**config.mk**
```make
export PLATFORM = ihp-sg13g2
export DESIGN_NAME = sensor_input_conditioner
export DESIGN_NICKNAME = d
export VERILOG_FILES = /design/src/rtl/sensor_input_conditioner.sv
export SDC_FILE = /design/constraint.sdc
export NUM_CORES = 1
export LEC_CHECK = 0
export BUFFER_PORTS_ARGS = -buffer_cell sg13g2_buf_2
export CAP_MARGIN = 40
export CORE_ASPECT_RATIO = 0.9
export CORE_MARGIN = 22
export CORE_UTILIZATION = 50
export DETAILED_ROUTE_END_ITERATION = 8
export PLACE_DENSITY = 0.66
export SLEW_MARGIN = 15
export SYNTH_ARGS = -nofsm -noshare
export SYNTH_HDL_FRONTEND = slang
export SYNTH_SLANG_ARGS = --single-unit
```
**constraint.sdc**
```tcl
create_clock -name i_clock -period 1.3 [get_ports i_clock]
set_input_delay 0.065 -clock i_clock [delete_from_list [all_inputs] [get_ports i_clock]]
set_output_delay 0.065 -clock i_clock [all_outputs]
set_load 0.01 [all_outputs]
```
**src/rtl/sensor_input_conditioner.sv**
```systemverilog
// ---------------------------------------------------------------------------
// sensor_input_conditioner
//
// Front end for the irrigation controller. It takes six raw field-sensor
// switches, synchronises each one and debounces it, and presents glitch-free
// levels to the downstream logic. It also flags inconsistent water-level
// combinations and strobes when any debounced level changes.
//
// Parameters
//   DEBOUNCE_CYCLES : number of consecutive disagreeing cycles before a
//                     stable level flips (1..65535)
//   CNT_W           : debounce counter width, 2**CNT_W > DEBOUNCE_CYCLES
//
// Ports
//   i_clock                  system clock, rising edge
//   i_reset                  synchronous, active-high reset
//   i_raw_*_water_level      asynchronous float switches (1 = water present)
//   i_raw_earth_humidity     asynchronous sensor contact, active high
//   i_raw_air_humidity       asynchronous sensor contact, active high
//   i_raw_low_temperature    asynchronous sensor contact, active high
//   i_clear_fault            single-cycle request to clear a latched fault
//   o_*                      debounced stable levels
//   o_sensors_changed        one-cycle strobe when any stable level changed
//   o_water_fault            water-level inconsistency flag
//
// Build option
//   SENSOR_FAULT_LATCH_EN : when defined, o_water_fault is sticky and is
//                           cleared by i_clear_fault once the conflict is gone.
//                           When undefined, o_water_fault follows the conflict
//                           one cycle late and i_clear_fault is ignored.
// ---------------------------------------------------------------------------
module sensor_input_conditioner #(
    parameter int unsigned DEBOUNCE_CYCLES = 1000,
    parameter int unsigned CNT_W           = 16
) (
    input  logic i_clock,
    input  logic i_reset,
    input  logic i_raw_low_water_level,
    input  logic i_raw_mid_water_level,
    input  logic i_raw_high_water_level,
    input  logic i_raw_earth_humidity,
    input  logic i_raw_air_humidity,
    input  logic i_raw_low_temperature,
    input  logic i_clear_fault,
    output logic o_low_water_level,
    output logic o_mid_water_level,
    output logic o_high_water_level,
    output logic o_earth_humidity,
    output logic o_air_humidity,
    output logic o_low_temperature,
    output logic o_sensors_changed,
    output logic o_water_fault
);

    localparam int unsigned N_CH     = 6;
    localparam int unsigned CH_LOW   = 0;
    localparam int unsigned CH_MID   = 1;
    localparam int unsigned CH_HIGH  = 2;
    localparam int unsigned CH_EARTH = 3;
    localparam int unsigned CH_AIR   = 4;
    localparam int unsigned CH_TEMP  = 5;

    // Terminal count: the mismatch that reaches this value commits the flip.
    localparam logic [CNT_W-1:0] LAST_CNT = CNT_W'(DEBOUNCE_CYCLES - 1);

    logic [N_CH-1:0] w_raw;
    logic [N_CH-1:0] r_s1;
    logic [N_CH-1:0] r_s2;
    logic [N_CH-1:0] r_stable;
    logic [N_CH-1:0] w_flip;
    logic            w_conflict;
    logic            r_changed;
    logic            r_fault;

    assign w_raw[CH_LOW]   = i_raw_low_water_level;
    assign w_raw[CH_MID]   = i_raw_mid_water_level;
    assign w_raw[CH_HIGH]  = i_raw_high_water_level;
    assign w_raw[CH_EARTH] = i_raw_earth_humidity;
    assign w_raw[CH_AIR]   = i_raw_air_humidity;
    assign w_raw[CH_TEMP]  = i_raw_low_temperature;

    // Two-flop synchroniser for all asynchronous inputs.
    always_ff @(posedge i_clock) begin
        if (i_reset) begin
            r_s1 <= '0;
            r_s2 <= '0;
        end else begin
            r_s1 <= w_raw;
            r_s2 <= r_s1;
        end
    end

    // Per-channel debounce counter; any agreement restarts the count.
    genvar g;
    generate
        for (g = 0; g < N_CH; g++) begin : g_ch
            logic [CNT_W-1:0] r_cnt;

            assign w_flip[g] = (r_s2[g] != r_stable[g]) && (r_cnt == LAST_CNT);

            always_ff @(posedge i_clock) begin
                if (i_reset) begin
                    r_cnt <= '0;
                end else if ((r_s2[g] == r_stable[g]) || (r_cnt == LAST_CNT)) begin
                    r_cnt <= '0;
                end else begin
                    r_cnt <= r_cnt + CNT_W'(1);
                end
            end
        end
    endgenerate

    // Stable levels and change strobe; the strobe lands on the same edge as the flip.
    always_ff @(posedge i_clock) begin
        if (i_reset) begin
            r_stable  <= '0;
            r_changed <= 1'b0;
        end else begin
            r_stable  <= r_stable ^ w_flip;
            r_changed <= |w_flip;
        end
    end

    // A higher float cannot be wet while a lower one is dry.
    assign w_conflict = (r_stable[CH_HIGH] & ~r_stable[CH_MID]) |
                        (r_stable[CH_MID]  & ~r_stable[CH_LOW]);

`ifdef SENSOR_FAULT_LATCH_EN
    // Sticky fault: a live conflict wins over a clear request.
    always_ff @(posedge i_clock) begin
        if (i_reset) begin
            r_fault <= 1'b0;
        end else if (w_conflict) begin
            r_fault <= 1'b1;
        end else if (i_clear_fault) begin
            r_fault <= 1'b0;
        end
    end
`else
    logic w_unused_clear_fault;
    assign w_unused_clear_fault = i_clear_fault;

    // Fault follows the conflict with one cycle of lag.
    always_ff @(posedge i_clock) begin
        if (i_reset) begin
            r_fault <= 1'b0;
        end else begin
            r_fault <= w_conflict;
        end
    end
`endif

    assign o_low_water_level  = r_stable[CH_LOW];
    assign o_mid_water_level  = r_stable[CH_MID];
    assign o_high_water_level = r_stable[CH_HIGH];
    assign o_earth_humidity   = r_stable[CH_EARTH];
    assign o_air_humidity     = r_stable[CH_AIR];
    assign o_low_temperature  = r_stable[CH_TEMP];
    assign o_sensors_changed  = r_changed;
    assign o_water_fault      = r_fault;

endmodule

```
==> results of run 1 <==
synthesized netlist by cell type (all sizes together):
library cell	instances	share of area
a21oi	6	0.0054
and2	6	0.0054
and3	7	0.0088
and4	3	0.0043
buf	26	0.036
dfrbpq	116	0.56
inv	12	0.0065
mux2	3	0.0056
nand2	34	0.024
nand2b	3	0.0027
nand3	26	0.023
nand3b	5	0.0063
nand4	31	0.033
nor2	100	0.076
nor2b	17	0.015
nor3	12	0.011
nor4	18	0.025
or2	1	0.00090
or3	3	0.0040
or4	3	0.0045
tiehi	1	0.00072
xnor2	36	0.052
xor2	60	0.086
what timing repair did:
action / CTS / global route
resized for setup: 0 / 13
hold buffers: 11 / 0
endpoints found under the setup margin: 0 / 33
endpoints found under the hold margin: 10 / 0
setup buffers: 0 / 7
flip-flops by register name, summed over array words and instances (netlist names):
| name | flops |
|---|---|
| g_ch.r_cnt | 96 |
| r_s1 | 6 |
| r_s2 | 6 |
| r_stable | 6 |
| o_sensors_changed | 1 |
| o_water_fault | 1 |
metal layers:
layer | vias to the layer above | part of all wire | routed length [um]
Metal5 | - | 0.00029 | 4
Metal4 | 2 | 0.0080 | 109
Metal3 | 21 | 0.41 | 5579
Metal2 | 1644 | 0.58 | 7919
Metal1 | 2169 | - | -
path summary, 6_finish.rpt:
| check | from | to | slack (ps) | depth (start not counted) |
|---|---|---|---|---|
| max | g_ch[4].r_cnt[8] | r_stable[4] | 50 | 6 |
| min | i_raw_low_water_level | r_s1[0] | 240 | 3 |
| max reg2reg | g_ch[4].r_cnt[8] | r_stable[4] | 50 | 6 |
| min reg2reg | r_s1[0] | r_s2[0] | 260 | 1 |
power breakdown:
group          internal, mW  switching, mW  total [mW]
clock                  3.66           1.41        5.07
sequential             4.86        0.00720        4.87
combinational        0.0480         0.0720       0.120
total                  8.57           1.49        10.1
area by class of cell:
type | count | area, um^2 | share of cell area
Sequential cell | 116 | 5688 | 0.4416
Inverter | 12 | 65.32 | 0.005071
Clock buffer | 49 | 1504 | 0.1168
Clock inverter | 12 | 65.32 | 0.005071
Tie cell | 116 | 841.9 | 0.06536
Multi-Input combinational cell | 374 | 4030 | 0.3129
Timing Repair Buffer | 69 | 685.8 | 0.05325
stage by stage:
step           power [mW]  instances    util  area (um^2)  hold WS, ps
2_1_floorplan       4.986        644       -        10940        155.1
3_3_place_gp        4.998        669  0.5563        11020        218.9
3_5_place_dp        5.000        669  0.5563        11020        220.5
4_1_cts             10.11        741  0.6446        12770        224.1
5_1_grt             10.34        748  0.6501        12880        215.5
6_report            10.06        748  0.6501        12880        236.0
worst register-to-register path: cells and delay by family (launching register included):
family / cells / stage delay (ps)
multiplexers: 1 / 180
flip-flops: 1 / 200
AND/OR/NAND/NOR: 4 / 650
buffers and inverters: 1 / 120
logic make-up after synthesis:
group	synth area share
multiplexers	0.005567
other	0.0007183
buffers and inverters	0.04238
XOR/XNOR	0.1379
AO/OA/AOI/OAI	0.005387
flip-flops	0.5624
AND/OR/NAND/NOR	0.2456
==> impl_metrics.csv, run 1 <==
group,metric,value,unit
place,gp_congestion,0.4689,
synthesis,synthesis.instances,529,
status,violations,"max-fanout violations",
synthesis,ys_seq_elements,116,
critical_path,crit_chain,"nand4_1 > or4_1 > nor4_2 > buf_1 > mux2_2 > nor2b_1",
timing,finalSetupViolCount,0,
run,max-cap-violations,0,
pwr,power_per_cell_area,781.2,nW/um^2
drt,drt_iter0_markers,150,
critical_path,path_delay_family,"simple AND/OR/NAND/NOR gates",
drt,post_drt_via_cell_ratio,5.128,
critical_path,endpoint_kind,"flip-flop",
timing,period_needed,1250,ps
clock_tree,clock_path_buffers,3,
timing,setup_slack,49.90,ps
synthesis,yosysUniqueCellTypes,33,
critical_path,slowest_stage,"or4_1",
synthesis,synth_warnings,1,
drt,vias,3836,
drt,drt-pass1-iter-count,5,
timing,max_slew_margin,0.8732,
floorplanning,die_y,178.9,um
synthesis,seq_area_frac_synth,0.5624,
clock_tree,clk_latency,360,ps
cells_and_area,final_cell_mix,"116 x tiehi, 113 x dfrbpq_1, 88 x nor2_1, 60 x xor2_1",
timing,finClkSkew,4.473,ps
floorplanning,taps,0,
clock_tree,cts.root.buffer_cell,"buf_8",
place,port_buffers,15,
grt,track_usage,0.05626,
grt,grt_pass1_vias,4050,
grt,metal4_usage,0,
clock_tree,ctsHtreeMaxLevel,5,
cells_and_area,synthToLayoutAreaGrowth,27.47,%
timing,final.setup.tns,0,ps
grt,busiest_layer,"Metal2",
synthesis,syn_area,10100,um^2
floorplanning,initial_core_util,0.5100,
place,hpwlAfterDp,9285,um
grt,antenna_found_initial,0,
critical_path,path_max_fanout,3,
critical_path,startpoint_type,"flip-flop",
clock_tree,cts_tree,"built",
timing,report.final.slew_viol_count,0,
clock_tree,path_clk_slew,20,ps
cells_and_area,fin_nets,747,
timing,fmax,0.7999,GHz
grt,grt_max_degree,17,
floorplanning,fp.dieW,193.8,um
critical_path,critPathKind,"flip-flop to flip-flop",
clock_tree,clkSinkCount,116,
cells_and_area,final_common_cell,"tiehi",
drt,routedWlPerCell,18.20,um
drt,drt_wl_total,13610,um
cells_and_area,antennaDiodeCount,0,
floorplanning,core_region_area,19810,um^2
synthesis,synth_area_per_cell,19.10,um^2
floorplanning,pin_count,17,
critical_path,crit_arrival,1490,ps
cells_and_area,layout-drive-gt1-share,0.1364,
timing,finalCritPeriodShare,0.9616,
critical_path,path_buf_inv,1,
grt,overflow,0,
grt,gr-usage-metal3,0.08946,
critical_path,required,1540,ps
min_path,hp-class,"primary input to flip-flop",
status,outcome,"complete, but fails checks",
timing,tightest_slew,317.9,ps
cells_and_area,fillCellCount,942,
pwr,p_leak,514.5,nW
critical_path,slowest_delay,240,ps
timing,fanout_violations,1,
grt,use_metal2,0.1415,
drt,ant_nets,0,
clock_tree,cts_buffers,49,
drt,drcViolationCount,0,
place,dpl_worst_slack,75.70,ps
pwr,max-vdd-ir-drop,11.95,mV
grt,grt_pass1_wl,23090,um
timing,hold_viol,0,
floorplanning,die_area,34670,um^2
floorplanning,row_count,35,
(Power assumes the default switching activity.)
==> run 2, diff against run 1 <==
CORE_UTILIZATION = 34   (was 50)
PLACE_DENSITY = 0.47   (was 0.66)
==> run 2 against run 1 <==
- the run ends with negative hold slack, max-fanout violations unresolved
- total power about the same
- count of clock-buffer cells in the layout unchanged
- register-to-register slack better by 60 ps
- first-iteration DRC count down 39%
- critical path depth up 1
==> impl_metrics.csv, run 2 (synthesis gave the netlist of run 1 again) <==
group,metric,value,unit
cells_and_area,final_cell_mix,"116 x tiehi, 114 x dfrbpq_1, 88 x nor2_1, 60 x xor2_1",
floorplanning,die_area,46850,um^2
pwr,power_switching,1.484,mW
place,hpwlAfterDp,10010,um
drt,dr_wl_metal4,77,um
critical_path,endpoint,"g_ch[4].r_cnt[12]",
floorplanning,initial_core_util,0.3426,
timing,finalSetupViolCount,0,
critical_path,startpoint,"g_ch[4].r_cnt[8]",
timing,period_needed,1187,ps
pwr,p_leak,1108,nW
pwr,total_power,10.05,mW
cells_and_area,layout-drive-gt1-share,0.1406,
grt,grt_pass1_vias,3993,
timing,final.setup.tns,0,ps
cells_and_area,largest-register,"g_ch.r_cnt",
pwr,comb_power_share,0.011,
timing,hold_viol,2,
clock_tree,clock_path_buffers,3,
critical_path,path_delay_family,"simple AND/OR/NAND/NOR gates",
status,violations,"negative hold slack, max-fanout violations",
cells_and_area,final_cell_area,12850,um^2
pwr,max-vdd-ir-drop,7.776,mV
critical_path,r2r-end,"g_ch[4].r_cnt[12]",
grt,track_usage,0.04270,
cells_and_area,antennaDiodeCount,0,
pwr,clkPwrFrac,0.504,
grt,grt_pass1_wl,23530,um
drt,drcViolationCount,0,
critical_path,rr_worst_depth,7,
critical_path,startpoint_type,"flip-flop",
place,port_buffers,15,
floorplanning,die_y,207.5,um
pwr,seq_power_share,0.484,
drt,drt_iter0_markers,92,
drt,drt-pass1-iter-count,4,
timing,timing.hold.ws,-3.194,ps
critical_path,crit_arrival,1430,ps
clock_tree,clk_latency,360,ps
critical_path,slowest_stage,"dfrbpq_1",
drt,post_drt_via_cell_ratio,5.013,
pwr,switching_share,0.1476,
critical_path,r2r_slack,110,ps
clock_tree,ctsHtreeMaxLevel,5,
grt,antenna_found_initial,0,
drt,ant_nets,0,
critical_path,path_max_fanout,3,
critical_path,cp.depth,7,
timing,tightest_slew,284.2,ps
clock_tree,clkSinkCount,116,
timing,finalCritPeriodShare,0.9129,
grt,overflow,0,
run,max-cap-violations,0,
clock_tree,path_clk_slew,20,ps
critical_path,r2r_start,"g_ch[4].r_cnt[8]",
timing,report.final.slew_viol_count,0,
clock_tree,cts.root.buffer_cell,"buf_8",
timing,max_slew_margin,0.8867,
cells_and_area,largest_reg_flops,96,
critical_path,path_buf_inv,2,
drt,routedWlPerCell,18.80,um
floorplanning,core_region_area,29490,um^2
status,outcome,"complete, but fails checks",
min_path,worstHoldPathCells,3,
grt,grt_max_degree,17,
cells_and_area,fin_nets,746,
critical_path,crit_chain,"nand4_1 > buf_1 > nor4_2 > buf_2 > nand2_1 > xor2_1 > nor2_2",
cells_and_area,synthToLayoutAreaGrowth,27.19,%
clock_tree,cts_buffers,49,
critical_path,required,1540,ps
critical_path,slowest_delay,200,ps
timing,fanout_violations,1,
critical_path,critPathKind,"flip-flop to flip-flop",
drt,metal2_length,8054,um
place,placed_cell_area,11050,um^2
drt,drt_wl_total,14040,um
clock_tree,cts_tree,"built",
floorplanning,pin_count,17,
cells_and_area,final_common_cell,"tiehi",
floorplanning,fp.dieW,225.7,um
timing,finClkSkew,3.961,ps
floorplanning,row_count,43,
pwr,internal_power,8.568,mW
critical_path,endpoint_kind,"flip-flop",
place,gp_congestion,0.4774,
floorplanning,taps,0,
drt,vias,3745,
min_path,hp-class,"primary input to flip-flop",
drt,metal3_length,5909,um
pwr,power_per_cell_area,782.3,nW/um^2
timing,rsz0062_at_grt,"false",
timing,fmax,0.8426,GHz
-- run 2: power groups by stage --
stage | Clock, mW | Combinational, mW | Sequential (mW)
finish | 5.07 | 0.113 | 4.87
global route | 5.37 | 0.130 | 4.87
CTS | 5.17 | 0.109 | 4.87
detailed placement | 0 | 0.0966 | 4.91
global placement | 0 | 0.0961 | 4.91
floorplan | 0 | 0.0822 | 4.90
-- run 2: per-stage QoR --
stage	hold WS (ps)	util	instances	setup WS [ps]
2_1_floorplan	155.1	-	644	129.0
3_3_place_gp	220.6	0.3747	673	80.09
4_1_cts	2.113	0.4318	741	38.11
5_1_grt	13.68	0.4358	747	3.045
6_report	-3.194	0.4358	747	113.3
3_5_place_dp	223.1	0.3747	673	50.53
-- run 2: cell type report --
| type | count | area (um^2) |
|---|---|---|
| Fill cell | 1780 | 16640 |
| Sequential cell | 116 | 5686 |
| Multi-Input combinational cell | 374 | 4055 |
| Clock buffer | 49 | 1504 |
| Tie cell | 116 | 841.9 |
| Timing Repair Buffer | 68 | 633.2 |
| Clock inverter | 12 | 65.32 |
| Inverter | 12 | 65.32 |
-- run 2: routing by layer --
metal	up-vias	share of wire	track usage
Metal1	2168	-	-
Metal5	-	0	0
Metal4	0	0.0055	0
Metal2	1557	0.57	0.1049
Metal3	20	0.42	0.06999
-- run 2: worst min-delay path by stage --
stage | from | endpoint | slack [ps]
finish | i_reset | r_s2[4] | -3
detailed placement | i_raw_mid_water_level | r_s1[1] | 220
global route | i_reset | r_s2[4] | 10
CTS | i_reset | r_s2[4] | 2
floorplan | i_raw_low_water_level | r_s1[0] | 160
global placement | i_raw_air_humidity | r_s1[4] | 220
-- run 2: tightest hold or removal path, delay by kind of cell --
family        cells  cell delay, ps
buf+inv           2             220
simple gates      1              40
-- run 2: timing repair --
action / 4_1_cts / 5_1_grt
resized for setup: 0 / 11
setup endpoints to repair: 0 / 24
hold buffers: 7 / 0
hold endpoints to repair: 6 / 0
setup buffers: 0 / 6
==> run 3, diff against run 2 <==
CORE_MARGIN = unset   (was 22)
==> run 3 against run 2 <==
- the run ends with max-fanout violations unresolved
- count of clock-buffer cells in the layout stayed put
- routed wire length hardly changed
- sequential share of layout area hardly changed
- clock skew is 3.9 ps higher
==> impl_metrics.csv, run 3 (synthesis gave the netlist of run 1 again) <==
group,metric,value,unit
status,outcome,"complete, but fails checks",
status,violations,"max-fanout violations",
drt,routedWlPerCell,18.87,um
clock_tree,cts_tree,"built",
floorplanning,core_region_area,28810,um^2
cells_and_area,fin_nets,744,
place,dpl_worst_slack,46.79,ps
critical_path,endpoint,"g_ch[0].r_cnt[7]",
critical_path,rr_worst_depth,6,
drt,drt_iter0_markers,137,
pwr,internal_power,8.570,mW
floorplanning,die_y,198.5,um
cells_and_area,antennaDiodeCount,0,
min_path,hp-class,"primary input to flip-flop",
cells_and_area,final_util,0.4456,
pwr,max-vdd-ir-drop,22.95,mV
pwr,power_switching,1.468,mW
cells_and_area,seqCellArea,5683,um^2
cells_and_area,multi_input_area,4037,um^2
clock_tree,clock_path_buffers,3,
drt,drt-pass1-iter-count,4,
place,port_buffers,15,
pwr,power_per_cell_area,782.2,nW/um^2
grt,grt_pass1_wl,23480,um
clock_tree,cts_buffers,49,
floorplanning,initial_core_util,0.3508,
critical_path,startpoint,"g_ch[0].r_cnt[6]",
timing,fanout_violations,1,
cells_and_area,synthToLayoutAreaGrowth,27.02,%
pwr,switching_share,0.1462,
cells_and_area,largest-register,"g_ch.r_cnt",
timing,period_needed,1200,ps
critical_path,r2r_slack,100,ps
pwr,p_leak,1064,nW
floorplanning,die_area,43030,um^2
timing,hold_viol,0,
grt,grt_pass1_vias,4017,
timing,finClkSkew,7.898,ps
critical_path,r2r-end,"g_ch[0].r_cnt[7]",
clock_tree,clk_latency,370,ps
clock_tree,cts.root.buffer_cell,"buf_8",
floorplanning,fp.dieW,216.7,um
critical_path,r2r_start,"g_ch[0].r_cnt[6]",
run,max-cap-violations,0,
grt,antenna_found_initial,0,
pwr,clkPwrFrac,0.504,
drt,ant_nets,0,
drt,post_drt_via_cell_ratio,5.042,
clock_tree,ctsHtreeMaxLevel,5,
min_path,worstHoldPathCells,3,
pwr,comb_power_share,0.011,
pwr,seq_power_share,0.485,
critical_path,startpoint_type,"flip-flop",
timing,report.final.slew_viol_count,0,
cells_and_area,final_cell_mix,"116 x dfrbpq_1, 116 x tiehi, 88 x nor2_1, 60 x xor2_1, 36 x xnor2_1",
drt,drt_wl_total,14060,um
timing,timing.hold.ws,225.1,ps
clock_tree,path_clk_slew,20,ps
timing,setup_slack,99.86,ps
timing,fmax,0.8332,GHz
timing,tightest_slew,231.3,ps
cells_and_area,largest_reg_flops,96,
floorplanning,pin_count,17,
critical_path,critPathKind,"flip-flop to flip-flop",
critical_path,crit_arrival,1440,ps
timing,finalCritPeriodShare,0.9232,
critical_path,path_max_fanout,6,
grt,track_usage,0.04664,
timing,rsz0062_at_grt,"true",
floorplanning,taps,0,
timing,finalSetupViolCount,0,
drt,vias,3756,
timing,max_slew_margin,0.9078,
clock_tree,clkSinkCount,116,
grt,grt_max_degree,17,
critical_path,required,1540,ps
grt,overflow,0,
cells_and_area,layout-drive-gt1-share,0.1383,
cells_and_area,fillCellCount,1718,
drt,drcViolationCount,0,
place,hpwlAfterDp,10060,um
critical_path,endpoint_kind,"flip-flop",
place,gp_congestion,0.4576,
floorplanning,row_count,42,
## run 3: cell count changes in the layout (fill, tap and decap cells not counted), moves of 2 or more
cell      change
dfrbpq_1      +2
nor4_2        -2
dfrbpq_2      -2
buf_1         -5
buf_2         +2
nor4_1        +2
## run 3: power by group through the flow
stage	Clock, mW	Sequential [mW]	Combinational [mW]
after floorplan	0	4.90	0.0822
after global placement	0	4.91	0.0963
after detailed placement	0	4.91	0.0963
after CTS	5.16	4.87	0.110
after global routing	5.34	4.87	0.133
final	5.06	4.87	0.114
## run 3: metal layers
metal	wire length, um	GRT usage	vias to the layer above
Metal2	7730	0.1142	1575
Metal4	92	0	0
Metal3	6232	0.07661	9
Metal1	-	-	2172
Metal5	0	0	-
## run 3: cell type report
cell class              instances  share of cell area
clock inverters                12            0.005089
tie cells                     116             0.06559
clock buffers                  49              0.1172
multi-input cells             374              0.3145
inverters                      12            0.005089
flip-flops and latches        116              0.4427
repair buffers                 66             0.04976
## run 3: worst max-delay path: stages (launching register included)
cell,delay [ps]
dfrbpq_1,210
and2_1,130
and4_1,190
nand4_1,180
nand3b_1,130
buf_1,160
nor2_1,70
## run 3: repair_timing
action / in CTS / in global routing
endpoints found under the hold margin: 7 / 0
hold buffers: 7 / 0
resized for setup: 0 / 9
endpoints found under the setup margin: 0 / 46
setup buffers: 0 / 5
## run 3: metrics by stage
step / cells / cell area [um^2] / total power, mW / TNS (ps)
2_1_floorplan: 644 / 10940 / 4.986 / 0
5_1_grt: 745 / 12840 / 10.34 / -23.17
4_1_cts: 740 / 12720 / 10.14 / 0
6_report: 745 / 12840 / 10.04 / 0
3_5_place_dp: 672 / 11040 / 5.002 / 0
3_3_place_gp: 672 / 11040 / 5.001 / 0
## run 3: worst min-delay path by stage
| stage | from | end | slack, ps |
|---|---|---|---|
| floorplan | i_raw_low_water_level | r_s1[0] | 160 |
| global placement | i_raw_air_humidity | r_s1[4] | 220 |
| detailed placement | i_raw_air_humidity | r_s1[4] | 230 |
| CTS | i_raw_air_humidity | r_s1[4] | 200 |
| global route | i_raw_mid_water_level | r_s1[1] | 200 |
| finish | i_raw_air_humidity | r_s1[4] | 230 |
